### config.mk
export PLATFORM = asap7
export DESIGN_NAME = wb_uart_responder_flat
export DESIGN_NICKNAME = d
export VERILOG_FILES = /design/src/rtl/wb_uart_pkg.sv /design/src/rtl/wishbone_if.sv /design/src/rtl/wb_uart_fifo.sv /design/src/rtl/wb_uart_responder.sv /design/src/flat_wrapper.sv
export SDC_FILE = /design/constraint.sdc
export NUM_CORES = 1
export LEC_CHECK = 0
export ABC_AREA = 1
export BUFFER_PORTS_ARGS = -buffer_cell BUFx4_ASAP7_75t_R
export CAP_MARGIN = 20
export CELL_PAD_IN_SITES_DETAIL_PLACEMENT = 1
export CELL_PAD_IN_SITES_GLOBAL_PLACEMENT = 1
export CORE_ASPECT_RATIO = 0.8
export CORE_UTILIZATION = 53
export CORNER = TC
export CTS_CLUSTER_SIZE = 25
export DETAILED_ROUTE_END_ITERATION = 7
export PLACE_DENSITY_LB_ADDON = 0.1
export SETUP_SLACK_MARGIN = 30.0
export SLEW_MARGIN = 5
export SYNTH_ARGS = -nofsm -noshare
export SYNTH_HDL_FRONTEND = slang
export SYNTH_HIERARCHICAL = 1
export SYNTH_MINIMUM_KEEP_SIZE = 0
export SYNTH_SLANG_ARGS = --single-unit
export TNS_END_PERCENT = 5
### constraint.sdc
# times in ps, capacitances in fF
create_clock -name clk -period 1040 [get_ports clk]
set_clock_uncertainty 5 [all_clocks]
set_input_delay 208 -clock clk [delete_from_list [all_inputs] [get_ports clk]]
set_output_delay 208 -clock clk [all_outputs]
set_load 1 [all_outputs]
### src/rtl/wb_uart_pkg.sv
// Shared constants and state types for the Wishbone UART responder.
// Offsets are indices on address[4:2]; INT_EN decodes only with WB_UART_IRQ_EN.
package wb_uart_pkg;

  localparam logic [2:0] OFS_TXDATA = 3'd0;
  localparam logic [2:0] OFS_RXDATA = 3'd1;
  localparam logic [2:0] OFS_STATUS = 3'd2;
  localparam logic [2:0] OFS_BAUD   = 3'd3;
  localparam logic [2:0] OFS_INTEN  = 3'd4;

  localparam int ST_TX_FULL  = 0;
  localparam int ST_TX_EMPTY = 1;
  localparam int ST_RX_VALID = 2;
  localparam int ST_RX_OVR   = 3;
  localparam int ST_TX_BUSY  = 4;
  localparam int ST_TX_OVF   = 5;
  localparam int ST_RX_FERR  = 6;

  localparam int IE_RX_VALID = 0;
  localparam int IE_TX_EMPTY = 1;
  localparam int IE_ERR      = 2;

  typedef enum logic [1:0] {TX_IDLE, TX_START, TX_DATA, TX_STOP} tx_state_t;
  typedef enum logic [1:0] {RX_IDLE, RX_START, RX_DATA, RX_STOP} rx_state_t;

endpackage

### src/rtl/wishbone_if.sv
// Wishbone classic-cycle bundle; data_in is write data, data_out is read data.
interface wishbone_if;
  logic        cycle;
  logic        strobe;
  logic        write_enable;
  logic [31:0] address;
  logic [3:0]  select;
  logic [31:0] data_in;
  logic [31:0] data_out;
  logic        ack;

  modport slave  (input cycle, strobe, write_enable, address, select, data_in,
                  output data_out, ack);
  modport master (output cycle, strobe, write_enable, address, select, data_in,
                  input data_out, ack);
endinterface

### src/rtl/wb_uart_fifo.sv
// Synchronous byte FIFO with first-word fall-through read port.
// Pointers carry one extra wrap bit to tell full from empty.
module wb_uart_fifo #(
  parameter int DEPTH = 16,
  parameter int WIDTH = 8
) (
  input  logic             clk,
  input  logic             rst_n,
  input  logic             i_push,
  input  logic [WIDTH-1:0] i_din,
  input  logic             i_pop,
  output logic [WIDTH-1:0] o_dout,
  output logic             o_full,
  output logic             o_empty
);
  localparam int AW = $clog2(DEPTH);

  logic [AW:0]      r_wp, r_rp;
  logic [WIDTH-1:0] r_mem [DEPTH];
  logic             w_push, w_pop;

  assign o_empty = (r_wp == r_rp);
  assign o_full  = (r_wp[AW] != r_rp[AW]) && (r_wp[AW-1:0] == r_rp[AW-1:0]);
  assign w_push  = i_push & ~o_full;
  assign w_pop   = i_pop & ~o_empty;
  assign o_dout  = r_mem[r_rp[AW-1:0]];

  always_ff @(posedge clk or negedge rst_n) begin
    if (!rst_n) begin
      r_wp <= '0;
      r_rp <= '0;
    end else begin
      if (w_push) r_wp <= r_wp + 1'b1;
      if (w_pop)  r_rp <= r_rp + 1'b1;
    end
  end

  always_ff @(posedge clk) begin
    if (w_push) r_mem[r_wp[AW-1:0]] <= i_din;
  end

endmodule

### src/rtl/wb_uart_responder.sv
// Wishbone-mapped 8N1 UART: TX FIFO, single-byte RX holding register, baud divider.
// Define WB_UART_IRQ_EN to add the INT_EN register and the irq output.
import wb_uart_pkg::*;

module wb_uart_responder #(
  parameter int          TX_DEPTH    = 16,
  parameter logic [15:0] DEFAULT_DIV = 16'd867
) (
  input  logic      clk,
  input  logic      rst_n,
  wishbone_if.slave wb,
  output logic      uart_tx,
  input  logic      uart_rx
`ifdef WB_UART_IRQ_EN
  ,
  output logic      irq
`endif
);

  // bus side
  logic        r_ack;
  logic [31:0] r_dout;
  logic [15:0] r_div;
  logic        w_req, w_wr, w_rd;
  logic [2:0]  w_ofs;
  logic [31:0] w_rdata;
  logic [6:0]  w_status;
  logic        w_push_req, w_rx_rd, w_w1c;
  logic        w_unused;

  // tx side
  logic        w_full, w_empty, w_pop, w_tx_busy;
  logic [7:0]  w_fifo_dout;
  tx_state_t   r_tx_state;
  logic [15:0] r_tx_cnt;
  logic [2:0]  r_tx_bit;
  logic [7:0]  r_tx_sh;
  logic        r_tx;
  logic        r_tx_ovf;

  // rx side
  logic        r_rx_s1, r_rx_s2, r_rx_prev;
  rx_state_t   r_rx_state;
  logic [15:0] r_rx_cnt;
  logic [2:0]  r_rx_bit;
  logic [7:0]  r_rx_sh;
  logic [7:0]  r_rx_byte;
  logic        r_rx_valid, r_rx_ovr, r_rx_ferr;
  logic        w_rx_done;

  assign w_req      = wb.cycle & wb.strobe & ~r_ack;
  assign w_ofs      = wb.address[4:2];
  assign w_wr       = w_req & wb.write_enable;
  assign w_rd       = w_req & ~wb.write_enable;
  assign w_push_req = w_wr && (w_ofs == OFS_TXDATA) && wb.select[0];
  assign w_rx_rd    = w_rd && (w_ofs == OFS_RXDATA);
  assign w_w1c      = w_wr && (w_ofs == OFS_STATUS);
  assign w_unused   = ^{wb.address[31:5], wb.address[1:0], wb.select[3:2], wb.data_in[31:16]};

  assign wb.ack      = r_ack;
  assign wb.data_out = r_dout;
  assign uart_tx     = r_tx;

  assign w_pop     = (r_tx_state == TX_IDLE) & ~w_empty;
  assign w_tx_busy = (r_tx_state != TX_IDLE) | ~w_empty;
  assign w_rx_done = (r_rx_state == RX_STOP) && (r_rx_cnt == 16'd0);

  always_comb begin
    w_status              = '0;
    w_status[ST_TX_FULL]  = w_full;
    w_status[ST_TX_EMPTY] = w_empty;
    w_status[ST_RX_VALID] = r_rx_valid;
    w_status[ST_RX_OVR]   = r_rx_ovr;
    w_status[ST_TX_BUSY]  = w_tx_busy;
    w_status[ST_TX_OVF]   = r_tx_ovf;
    w_status[ST_RX_FERR]  = r_rx_ferr;
  end

`ifdef WB_UART_IRQ_EN
  logic [2:0] r_inten;
  logic       r_irq;
  logic [2:0] w_irq_src;

  assign irq = r_irq;

  always_comb begin
    w_irq_src              = '0;
    w_irq_src[IE_RX_VALID] = r_rx_valid;
    w_irq_src[IE_TX_EMPTY] = w_empty;
    w_irq_src[IE_ERR]      = r_rx_ovr | r_tx_ovf | r_rx_ferr;
  end

  always_ff @(posedge clk or negedge rst_n) begin
    if (!rst_n) begin
      r_inten <= '0;
      r_irq   <= 1'b0;
    end else begin
      if (w_wr && (w_ofs == OFS_INTEN) && wb.select[0]) r_inten <= wb.data_in[2:0];
      r_irq <= |(r_inten & w_irq_src);
    end
  end
`endif

  always_comb begin
    w_rdata = '0;
    case (w_ofs)
      OFS_RXDATA: w_rdata = {23'b0, r_rx_valid, r_rx_byte};
      OFS_STATUS: w_rdata = {25'b0, w_status};
      OFS_BAUD:   w_rdata = {16'b0, r_div};
`ifdef WB_UART_IRQ_EN
      OFS_INTEN:  w_rdata = {29'b0, r_inten};
`endif
      default:    w_rdata = '0;
    endcase
  end

  // every side effect is keyed on w_req, i.e. the edge that raises ack
  always_ff @(posedge clk or negedge rst_n) begin
    if (!rst_n) begin
      r_ack  <= 1'b0;
      r_dout <= '0;
      r_div  <= DEFAULT_DIV;
    end else begin
      r_ack  <= w_req;
      r_dout <= w_rd ? w_rdata : 32'd0;
      if (w_wr && (w_ofs == OFS_BAUD)) begin
        if (wb.select[0]) r_div[7:0]  <= wb.data_in[7:0];
        if (wb.select[1]) r_div[15:8] <= wb.data_in[15:8];
      end
    end
  end

  wb_uart_fifo #(.DEPTH(TX_DEPTH), .WIDTH(8)) u_txq (
    .clk    (clk),
    .rst_n  (rst_n),
    .i_push (w_push_req),
    .i_din  (wb.data_in[7:0]),
    .i_pop  (w_pop),
    .o_dout (w_fifo_dout),
    .o_full (w_full),
    .o_empty(w_empty)
  );

  // TX: the divider is reloaded only at bit boundaries so a BAUD write never splits a bit
  always_ff @(posedge clk or negedge rst_n) begin
    if (!rst_n) begin
      r_tx_state <= TX_IDLE;
      r_tx_cnt   <= '0;
      r_tx_bit   <= '0;
      r_tx_sh    <= '0;
      r_tx       <= 1'b1;
    end else begin
      case (r_tx_state)
        TX_IDLE: if (w_pop) begin
          r_tx_sh    <= w_fifo_dout;
          r_tx       <= 1'b0;
          r_tx_cnt   <= r_div;
          r_tx_state <= TX_START;
        end
        TX_START: if (r_tx_cnt == 16'd0) begin
          r_tx       <= r_tx_sh[0];
          r_tx_sh    <= {1'b0, r_tx_sh[7:1]};
          r_tx_bit   <= '0;
          r_tx_cnt   <= r_div;
          r_tx_state <= TX_DATA;
        end else r_tx_cnt <= r_tx_cnt - 16'd1;
        TX_DATA: if (r_tx_cnt == 16'd0) begin
          r_tx_cnt <= r_div;
          if (r_tx_bit == 3'd7) begin
            r_tx       <= 1'b1;
            r_tx_state <= TX_STOP;
          end else begin
            r_tx     <= r_tx_sh[0];
            r_tx_sh  <= {1'b0, r_tx_sh[7:1]};
            r_tx_bit <= r_tx_bit + 3'd1;
          end
        end else r_tx_cnt <= r_tx_cnt - 16'd1;
        TX_STOP: if (r_tx_cnt == 16'd0) r_tx_state <= TX_IDLE;
                 else r_tx_cnt <= r_tx_cnt - 16'd1;
        default: r_tx_state <= TX_IDLE;
      endcase
    end
  end

  // RX: sync chain resets high so reset release never looks like a start bit
  always_ff @(posedge clk or negedge rst_n) begin
    if (!rst_n) begin
      r_rx_s1    <= 1'b1;
      r_rx_s2    <= 1'b1;
      r_rx_prev  <= 1'b1;
      r_rx_state <= RX_IDLE;
      r_rx_cnt   <= '0;
      r_rx_bit   <= '0;
      r_rx_sh    <= '0;
    end else begin
      r_rx_s1   <= uart_rx;
      r_rx_s2   <= r_rx_s1;
      r_rx_prev <= r_rx_s2;
      case (r_rx_state)
        RX_IDLE: if (r_rx_prev && !r_rx_s2) begin
          r_rx_cnt   <= {1'b0, r_div[15:1]};
          r_rx_state <= RX_START;
        end
        RX_START: if (r_rx_cnt == 16'd0) begin
          r_rx_cnt   <= r_div;
          r_rx_bit   <= '0;
          r_rx_state <= r_rx_s2 ? RX_IDLE : RX_DATA;
        end else r_rx_cnt <= r_rx_cnt - 16'd1;
        RX_DATA: if (r_rx_cnt == 16'd0) begin
          r_rx_sh  <= {r_rx_s2, r_rx_sh[7:1]};
          r_rx_cnt <= r_div;
          if (r_rx_bit == 3'd7) r_rx_state <= RX_STOP;
          else                  r_rx_bit   <= r_rx_bit + 3'd1;
        end else r_rx_cnt <= r_rx_cnt - 16'd1;
        RX_STOP: if (r_rx_cnt == 16'd0) r_rx_state <= RX_IDLE;
                 else r_rx_cnt <= r_rx_cnt - 16'd1;
        default: r_rx_state <= RX_IDLE;
      endcase
    end
  end

  // sticky flags: a new event in the same cycle as its W1C clear is kept
  always_ff @(posedge clk or negedge rst_n) begin
    if (!rst_n) begin
      r_rx_byte  <= '0;
      r_rx_valid <= 1'b0;
      r_rx_ovr   <= 1'b0;
      r_rx_ferr  <= 1'b0;
      r_tx_ovf   <= 1'b0;
    end else begin
      if (w_rx_done && r_rx_s2 && !r_rx_valid) begin
        r_rx_byte  <= r_rx_sh;
        r_rx_valid <= 1'b1;
      end else if (w_rx_rd) r_rx_valid <= 1'b0;

      if (w_rx_done && r_rx_s2 && r_rx_valid)   r_rx_ovr <= 1'b1;
      else if (w_w1c && wb.data_in[ST_RX_OVR])  r_rx_ovr <= 1'b0;

      if (w_rx_done && !r_rx_s2)                r_rx_ferr <= 1'b1;
      else if (w_w1c && wb.data_in[ST_RX_FERR]) r_rx_ferr <= 1'b0;

      if (w_push_req && w_full)                 r_tx_ovf <= 1'b1;
      else if (w_w1c && wb.data_in[ST_TX_OVF])  r_tx_ovf <= 1'b0;
    end
  end

endmodule
### src/flat_wrapper.sv
// flat-port wrapper written by rule: the top's interface ports become plain ports
module wb_uart_responder_flat 
#(
  parameter int          TX_DEPTH    = 16,
  parameter logic [15:0] DEFAULT_DIV = 16'd867
)
  (clk, rst_n, uart_tx, uart_rx, wb_cycle, wb_strobe, wb_write_enable, wb_address, wb_select, wb_data_in, wb_data_out, wb_ack);
  wishbone_if wb_i ();
  input  logic clk;
  input  logic rst_n;
  output logic uart_tx;
  input  logic uart_rx;
  input wire logic [$bits(wb_i.cycle)-1:0] wb_cycle;
  input wire logic [$bits(wb_i.strobe)-1:0] wb_strobe;
  input wire logic [$bits(wb_i.write_enable)-1:0] wb_write_enable;
  input wire logic [$bits(wb_i.address)-1:0] wb_address;
  input wire logic [$bits(wb_i.select)-1:0] wb_select;
  input wire logic [$bits(wb_i.data_in)-1:0] wb_data_in;
  output wire logic [$bits(wb_i.data_out)-1:0] wb_data_out;
  output wire logic [$bits(wb_i.ack)-1:0] wb_ack;
  assign wb_i.cycle = wb_cycle;
  assign wb_i.strobe = wb_strobe;
  assign wb_i.write_enable = wb_write_enable;
  assign wb_i.address = wb_address;
  assign wb_i.select = wb_select;
  assign wb_i.data_in = wb_data_in;
  assign wb_data_out = wb_i.data_out;
  assign wb_ack = wb_i.ack;
  wb_uart_responder #(.TX_DEPTH(TX_DEPTH), .DEFAULT_DIV(DEFAULT_DIV)) u_core (.clk(clk), .rst_n(rst_n), .wb(wb_i), .uart_tx(uart_tx), .uart_rx(uart_rx));
endmodule
# After elaboration in Yosys (flattened, before gate mapping)
# Memories as Yosys holds them, arrays and structs flattened.
# Cells that the tools add are included.
# classes
bitwise_logic,12
n_eq_ne,28
n_reduce_logical,44
add_sub_neg,6
mux,51
# ops
cell,count
$pmux 16 s3,3
$mux 16,7
$logic_not 16->1,2
$mux 8,4
$sub 16x1->16 const B,2
$pmux 8 s3,1
$mux 2,11
$mux 3,6
$logic_and 1x1->1,16
$ne 2x1->1 const B,8
$pmux 2 s4,2
$reduce_and 5->1,3
$mux 1,14
$reduce_bool 2->1,7
$ne 2x2->1 const B,6
$pmux 3 s2,2
$reduce_and 4->1,3
$add 5x1->5 const B,2
$reduce_and 2->1,5
$eq 2x2->1 const B,4
$and 1x1->1,7
$add 3x1->3 const B,2
$eq 3x2->1 const B,2
$eq 3x3->1 const B,2
other kinds (13),20
# word_totals
ff_bits,133
input_bits,74
out_inout_bits,34
word_cells,165
ramBits,128
mem_count,1
# memory_table
name,words,word_bits,read_ports,rd_clocked_by_memory_dff,write_ports,line_no,text
u_core.u_txq.r_mem,16,8,1,0,1,wb_uart_fifo.sv:19,logic [WIDTH-1:0] r_mem [DEPTH];

# Depth between registers and ports, before layout
# Gate-level depths: netlist (run 1).
# depth
ltp_word,8
ltp_mapped,13
depth_no_buf,11

# Modules after synthesis
# The synthesis (run 1) kept the hierarchy.
# by_module_without_submodules
module,area_each_um2,instances,cells_each,seq_area_each_um2
wb_uart_fifo,131.380,1,1036,41.116
wb_uart_responder,97.686,1,731,40.562

# Worst setup path before layout (run 1)
# Ideal clock, no wire load.
# synth_timing
kind,input to register
startpoint,in wb_strobe
endpoint,reg u_core.u_txq.r_wp[4]
required_time_ps,1006.5
path_buffers,4
setup_ps,28.5
t_arrival_ps,453.8
cell_stages,12
slack_ps,552.7
path_cell_list,AND3x1 > BUFx2 > NAND2x1 > INVx1 > AND4x1 > INVx1 > AOI21x1 > BUFx3 > BUFx6f > BUFx3 > NAND2x1 > OAI21x1
# synth_between
elab_chain_len,6
# synth_rtl
element,line_no,text
"start, declared",flat_wrapper.sv:14,input wire logic [$bits(wb_i.strobe)-1:0] wb_strobe;
$and 1x1->1 (2 in series),wb_uart_responder.sv:51,assign w_req = wb.cycle & wb.strobe & ~r_ack;
named net u_core.w_req,wb_uart_responder.sv:24,"logic w_req, w_wr, w_rd;"
$and 1x1->1,wb_uart_responder.sv:53,assign w_wr = w_req & wb.write_enable;
$logic_and 1x1->1 (2 in series),wb_uart_responder.sv:55,assign w_push_req = w_wr && (w_ofs == OFS_TXDATA) && wb.select[0];
named net u_core.w_push_req,wb_uart_responder.sv:28,"logic w_push_req, w_rx_rd, w_w1c;"
$and 1x1->1,wb_uart_fifo.sv:24,assign w_push = i_push & ~o_full;
"end signal, assigned",wb_uart_fifo.sv:33,if (w_push) r_wp <= r_wp + 1'b1;
"end, declared",wb_uart_fifo.sv:18,"logic [AW:0] r_wp, r_rp;"
# The timed path passes the listed nets, and every way through them passes these cells.
# A chain may end at the register's enable or synchronous reset.

# Final worst setup path (run 1)
# layout_timing
startpoint,reg u_core.u_txq.r_rp[0]
endpoint,mem u_core.u_txq.r_mem[15][5]
# layout_between
elab_chain_len,6
# layout_rtl
element,line_no,text
"start, declared",wb_uart_fifo.sv:18,
"start signal, assigned",wb_uart_fifo.sv:34,if (w_pop) r_rp <= r_rp + 1'b1;
$eq 4x4->1,wb_uart_fifo.sv:23,assign o_full = (r_wp[AW] != r_rp[AW]) && (r_wp[AW-1:0] == r_rp[AW-1:0]);
$logic_and 1x1->1,wb_uart_fifo.sv:23,
$not 1->1,wb_uart_fifo.sv:24,
$and 1x1->1,wb_uart_fifo.sv:24,
$mux 1,wb_uart_fifo.sv:39,if (w_push) r_mem[r_wp[AW-1:0]] <= i_din;
$mux 1 (implied by the code),wb_uart_fifo.sv:39,
"end, declared",wb_uart_fifo.sv:19,
# No other way between the ends.

==> impl_metrics.env, run 1 <==
export IMPL_track_usage_pct=10.86
export IMPL_cp_arrival_ps=730
export IMPL_hpwlAfterDp_mm=3.220
export IMPL_powerDensity_nw_per_um2=2966
export IMPL_cts_resized=0
export IMPL_die_w_um=25.24
export IMPL_vias=14890
export IMPL_dieHeight_um=20.59
export IMPL_drt_iter0_drc=288
export IMPL_hold_depth=1
export IMPL_ys_ff_latch=245
export IMPL_num_rows=68
export IMPL_nNetsFinal=1916
export IMPL_syn_area_per_cell_sq_um=0.1296
export IMPL_synth_area_sq_um=229.1
export IMPL_root_buffer="BUFx8"
export IMPL_worstReg2RegEnd="u_core/u_txq/r_mem[15][5]"
export IMPL_relSlewSlack_pct=14.21
export IMPL_fillers=3055
export IMPL_max_cap_viol_count=0
export IMPL_synthTopCellsByCount="296 x NAND2x1, 246 x INVx1, 240 x OAI21x1, 134 x NAND3x1, 128 x DFFHQNx1"
export IMPL_drc=0
export IMPL_fin_cells=1988
export IMPL_cts_setup_buffers=0
export IMPL_port_buffers=44
export IMPL_totalWireLength_mm=4.671
export IMPL_dieArea_sq_um=519.9
export IMPL_reg2reg_depth=10
export IMPL_synth_distinct_cells=38
export IMPL_multiInputGateArea_sq_um=124.1
export IMPL_synth_top_cell_area_share_pct=19.36
export IMPL_worstPathMaxFanout=58
export IMPL_start_kind="register"
export IMPL_max_freq_ghz=1.511
export IMPL_netlist_instances=1767
export IMPL_dp_cells=1957
export IMPL_yosysTopAreaCell="DFFASRHQNx1"
export IMPL_htreeDepth=1
export IMPL_rrSetupSlack_ps=378
export IMPL_final_max_slew_viol_count=0
export IMPL_yosys_warnings=34
export IMPL_area_growth_pct=4.978
export IMPL_tns_ps=0
export IMPL_vdd_drop_max_mv=1.209
export IMPL_min_path_type="register to register"
export IMPL_cts_sinks=245
export IMPL_post_route_util_pct=56.54
export IMPL_clkLatencyLatePin_ps=87
export IMPL_ys_seq_area_share_pct=35.66
export IMPL_initial_core_util_pct=53.86
export IMPL_holdPathEnd="u_core/r_rx_s2"
export IMPL_fin_crit_sh_pct=63.65
export IMPL_finalSetupViolations=0
export IMPL_routedWlPerCell_um=2.350
export IMPL_grt_max_degree=133
export IMPL_drive_above_1_share_pct=12.90
export IMPL_worstMarginPinSlew_ps=274.5
export IMPL_postCtsHoldBufs=0
export IMPL_via_per_inst=7.488
export IMPL_cp_end_kind="register"
export IMPL_diodes=0
export IMPL_grt_pass1_vias=13960
export IMPL_outcome="completed"
export IMPL_synth_most_common_cell="NAND2x1"
export IMPL_ff_latch_area_sq_um=81.68
export IMPL_async_flop_share_pct=47.76
export IMPL_fin_crit_ps=661.9
export IMPL_first_pass_iters=5
export IMPL_hold_viol=0
export IMPL_ant_nets=0
export IMPL_overflow=0
export IMPL_pin_count=108
export IMPL_critical_path_required_ps=1108
export IMPL_synth_flop_cell="DFFHQNx1"
export IMPL_critPathKind="register to register"
export IMPL_clockBufferDepth=3
export IMPL_synthTopCellsByArea="DFFASRHQNx1 19%, DFFHQNx1 16%, OAI21x1 12%"
export IMPL_grt_pass1_wl_mm=7.392
export IMPL_total_power_mw=0.7133
export IMPL_rsz0062_at_grt="no"
export IMPL_p_leak_nw=202.9
export IMPL_min_from="u_core/r_rx_s1"
export IMPL_path_clk_slew_ps=16
export IMPL_core_area_sq_um=425.3
export IMPL_timing_rr_start="u_core/u_txq/r_rp[0]"
export IMPL_cts_tree="built"
export IMPL_gp_congestion=0.5627
export IMPL_cts_made_buffers=16
placed cells by master, fill, tap and decap left out, drive strengths merged, types with 40 or more instances in the layout:
cell type,count
INV,258
DFFASRHQN,117
NAND2,303
OA21,64
AOI21,67
TIEHI,117
DFFHQN,128
NAND3,134
NOR2,99
OAI21,240
AO21,78
AND3,40
BUF,81
worst max-delay path, cell delays in order, from the launching register on:
cell         delay [ps]
DFFASRHQNx1         118
BUFx3               109
XNOR2x1              50
NAND2x1              16
NOR2x1               19
AOI21x1              14
BUFx10               31
BUFx24               37
BUFx24               69
NAND3x1              48
NAND2x1              13
area by class of cell:
class	count	area share (%)
flip-flops and latches	245	33.97
clock inverters	3	0.09701
repair buffers	56	2.910
tie cells	133	2.419
inverters	255	4.699
well taps	136	1.649
multi-input cells	1135	51.63
clock buffers	25	2.631
kinds of logic after synthesis:
family,after synthesis,synth area share [%]
compound gates,475,23.11
xor+xnor,33,2.336
buf+inv,384,10.09
flops,245,35.66
other cells,3,0.05728
simple gates,627,28.75
how the worst max path moves through the flow:
stage                          from                   endpoint  slack (ps)  cells past startpoint
2_1_floorplan             wb_strobe       u_core/u_txq/r_wp[4]         553                     12
3_3_place_gp              wb_strobe       u_core/u_txq/r_wp[2]         457                     10
3_5_place_dp              wb_strobe       u_core/u_txq/r_wp[2]         456                     10
4_1_cts        u_core/u_txq/r_rp[0]          u_core/r_tx_sh[4]         514                      9
5_1_grt        u_core/u_txq/r_rp[0]  u_core/u_txq/r_mem[15][5]         370                     10
6_report       u_core/u_txq/r_rp[0]  u_core/u_txq/r_mem[15][5]         378                     10
metal layers:
metal	part of all wire (%)	routed length (um)	track usage (%)
M2	45	2089	29.60
M4	7.7	361	1.689
M7	0	0	0
M5	1.5	69	1.281
M3	46	2150	20.50
M6	0	0	0
state kept, by name (all words and copies together) (netlist names), 5 cells and up:
register,flops
u_core/r_rx_sh,8
u_core/u_txq/r_wp,5
u_core/r_rx_byte,8
u_core/r_rx_cnt,16
u_core/u_txq/r_mem,128
u_core/u_txq/r_rp,5
u_core/wb.data_out,16
u_core/r_tx_cnt,16
u_core/r_tx_sh,8
u_core/r_div,16
per-stage QoR:
step           setup WS [ps]  cell area [sq um]  hold WS (ps)
2_1_floorplan          552.7              234.8         41.63
3_3_place_gp           457.4              232.3         41.89
3_5_place_dp           455.5              232.6         42.56
4_1_cts                513.8              239.2         42.00
5_1_grt                369.8              240.5         43.26
6_report               378.1              240.5         41.67
power breakdown:
part,switching [mW],internal (mW)
clock network,0.104,0.128
registers,0.0208,0.269
logic,0.118,0.0737
Note: power is estimated with default switching activity, not from simulation.
==> run 2, diff against run 1 <==
--- a/config.mk
+++ b/config.mk
@@ -5,13 +5,13 @@
 export SDC_FILE = /design/constraint.sdc
 export NUM_CORES = 1
 export LEC_CHECK = 0
-export ABC_AREA = 1
+export ABC_AREA = 0
 export BUFFER_PORTS_ARGS = -buffer_cell BUFx4_ASAP7_75t_R
 export CAP_MARGIN = 20
 export CELL_PAD_IN_SITES_DETAIL_PLACEMENT = 1
 export CELL_PAD_IN_SITES_GLOBAL_PLACEMENT = 1
 export CORE_ASPECT_RATIO = 0.8
-export CORE_UTILIZATION = 53
+export CORE_UTILIZATION = 49
 export CORNER = TC
 export CTS_CLUSTER_SIZE = 25
 export DETAILED_ROUTE_END_ITERATION = 7
==> constraint.sdc (replaced) <==
# times in ps, capacitances in fF
create_clock -name clk -period 647 [get_ports clk]
set_clock_uncertainty 5 [all_clocks]
set_input_delay 129.4 -clock clk [delete_from_list [all_inputs] [get_ports clk]]
set_output_delay 129.4 -clock clk [all_outputs]
set_load 1 [all_outputs]
==> run 2 against run 1 <==
- via count down 14%
- critical path depth down 4
- final area down 16%
- first-iteration DRC count down 13%
- critical path type unchanged
==> impl_metrics.env, run 2 <==
export IMPL_outcome="completed"
export IMPL_ant_nets=0
export IMPL_cts_sinks=245
export IMPL_totalWireLength_mm=4.024
export IMPL_critPathSlowestCell="DFFASRHQNx1"
export IMPL_worstPathMaxFanout=18
export IMPL_nNetsFinal=1553
export IMPL_switching_share_pct=32.11
export IMPL_synth_most_common_cell="NAND2x1"
export IMPL_initial_core_util_pct=49.42
export IMPL_vias=12870
export IMPL_clock_power_share_pct=31.2
export IMPL_ys_ff_latch=245
export IMPL_hold_viol=0
export IMPL_area_growth_pct=5.502
export IMPL_min_path_type="register to register"
export IMPL_num_rows=65
export IMPL_synthTopCellsByCount="165 x NAND2x1, 142 x AO21x1, 128 x DFFHQNx1, 120 x INVx1, 117 x DFFASRHQNx1"
export IMPL_port_buffers=44
export IMPL_drc=0
export IMPL_wl_m3_mm=1.765
export IMPL_switchingPower_mw=0.3920
export IMPL_htreeDepth=1
export IMPL_clkLatencyLatePin_ps=86
export IMPL_cts_made_buffers=16
export IMPL_drt_iter0_drc=250
export IMPL_m4_length_um=302
export IMPL_whs_ps=41.35
export IMPL_rsz0062_at_grt="no"
export IMPL_reg2reg_depth=6
export IMPL_grt_pass1_wl_mm=6.221
export IMPL_final_max_slew_viol_count=0
export IMPL_cp_arrival_ps=538
export IMPL_postCtsHoldBufs=0
export IMPL_wl_m2_mm=1.874
export IMPL_mostFrequentLayoutCell="NAND2x1"
export IMPL_mostFrequentLayoutCells="165 x NAND2x1, 142 x AO21x1, 128 x DFFHQNx1, 119 x INVx1"
export IMPL_dieArea_sq_um=473.4
export IMPL_yosysTopAreaCell="DFFASRHQNx1"
export IMPL_critical_path_required_ps=705
export IMPL_synthTopCellsByArea="DFFASRHQNx1 23%, DFFHQNx1 20%, NAND2x1 7.6%"
export IMPL_root_buffer="BUFx8"
export IMPL_first_pass_iters=4
export IMPL_maxUsedRoutingLayer="M5"
export IMPL_dieHeight_um=19.66
export IMPL_syn_area_per_cell_sq_um=0.1374
export IMPL_gp_congestion=0.5519
export IMPL_pin_count=108
export IMPL_ys_seq_area_share_pct=42.74
export IMPL_grt_pass1_vias=11580
export IMPL_cts_resized=0
export IMPL_netlist_instances=1391
export IMPL_p_int_mw=0.8286
export IMPL_via_per_inst=7.950
export IMPL_tns_ps=0
export IMPL_vdd_drop_max_mv=4.438
export IMPL_power_frac_seq_pct=44.1
export IMPL_start_kind="register"
export IMPL_die_w_um=24.08
export IMPL_hpwlAfterDp_mm=2.789
export IMPL_synth_distinct_cells=53
export IMPL_cts_tree="built"
export IMPL_powerDensity_nw_per_um2=6055
export IMPL_routedWlPerCell_um=2.485
export IMPL_fillers=2558
export IMPL_fin_crit_sh_pct=74.14
export IMPL_diodes=0
export IMPL_cp_end_kind="register"
export IMPL_max_cap_viol_count=0
export IMPL_fin_crit_ps=479.7
export IMPL_worstMarginPinSlew_ps=207.1
export IMPL_finalSetupViolations=0
export IMPL_grt_max_degree=60
export IMPL_max_freq_ghz=2.085
export IMPL_largest_reg_flops=128
export IMPL_crit_chain="XNOR2x2 -> AND5x1 -> AND3x1 -> AO21x1 -> OR5x2 -> AND4x1"
export IMPL_overflow=0
export IMPL_hold_depth=1
export IMPL_slowest_delay_ps=98
export IMPL_p_leak_nw=174.5
export IMPL_async_flop_share_pct=47.76
export IMPL_core_area_sq_um=386.7
export IMPL_yosys_warnings=34
export IMPL_critPathKind="register to register"
export IMPL_clockBufferDepth=3
export IMPL_synth_area_sq_um=191.1
export IMPL_synth_flop_cell="DFFHQNx1"
export IMPL_cts_setup_buffers=0
export IMPL_path_clk_slew_ps=17
export IMPL_comb_power_share_pct=24.7
export IMPL_synth_top_cell_area_share_pct=23.21
export IMPL_relSlewSlack_pct=35.27
export IMPL_drive_above_1_share_pct=23.51
export IMPL_track_usage_pct=10.08
-- run 2: worst paths after layout --
check | startpoint | end | slack, ps
hold / removal | u_core/r_rx_s1 | u_core/r_rx_s2 | 41
max in group asynchronous | rst_n | u_core/r_tx_bit[2] | 449
min in group asynchronous | rst_n | u_core/r_rx_bit[2] | 60
setup / recovery | u_core/u_txq/r_rp[0] | u_core/r_tx_cnt[13] | 167
setup reg to reg | u_core/u_txq/r_rp[0] | u_core/r_tx_cnt[13] | 167
hold reg to reg | u_core/r_rx_s1 | u_core/r_rx_s2 | 41
-- run 2: worst max-delay path: cells and delay by family, from the launching register on --
kind	cells	cell delay, ps
AO/OA/AOI/OAI	1	87
XOR/XNOR	1	42
flip-flops	1	98
AND/OR/NAND/NOR	4	218
-- run 2: cells by family (layout without fill, tap and decap cells) --
logic type             after synthesis  in the layout  share of synthesized area, %
other                                3            133                       0.06867
flip-flops                         245            245                         42.74
buffers and inverters              234            202                         8.752
XOR/XNOR                            22             22                         1.862
AO/OA/AOI/OAI                      412            412                         23.35
AND/OR/NAND/NOR                    475            475                         23.23
-- run 2: cell type report --
cell class                      count  area (sq um)  share of cell area [%]
Clock buffer                       23         6.444                   3.197
Inverter                          120         5.263                   2.611
Tap cell                          130         3.791                   1.880
Sequential cell                   245         81.68                   40.51
Clock inverter                      5        0.6269                  0.3110
Timing Repair Buffer               54         5.424                   2.690
Multi-Input combinational cell    909         92.55                   45.91
Tie cell                          133         5.817                   2.886
-- run 2: power groups by stage --
stage          registers, mW  clock network [mW]  logic [mW]
4_1_cts                0.539               0.386       0.300
3_5_place_dp           0.549                   0       0.299
6_report               0.538               0.381       0.302
3_3_place_gp           0.549                   0       0.296
2_1_floorplan          0.525                   0       0.294
5_1_grt                0.542               0.398       0.315
-- run 2: stage by stage --
step / power [mW] / instances / worst slack, ps / cell area (sq um) / utilization (%)
6_report: 1.221 / 1619 / 167.3 / 201.6 / 52.14
5_1_grt: 1.255 / 1619 / 154.3 / 201.6 / 52.14
4_1_cts: 1.224 / 1619 / 171.4 / 201.6 / 52.14
3_5_place_dp: 0.8484 / 1591 / 114.6 / 194.5 / 50.31
3_3_place_gp: 0.8453 / 1591 / 119.7 / 194.5 / 50.31
2_1_floorplan: 0.8186 / 1521 / 219.1 / 196.8 / -
-- run 2: layer usage --
layer | global-route usage [%] | vias to the layer above
M1 | - | 4792
M2 | 28.18 | 7373
M3 | 18.19 | 619
M4 | 1.666 | 87
M5 | 1.417 | 0
M6 | 0 | 0
M7 | 0 | -
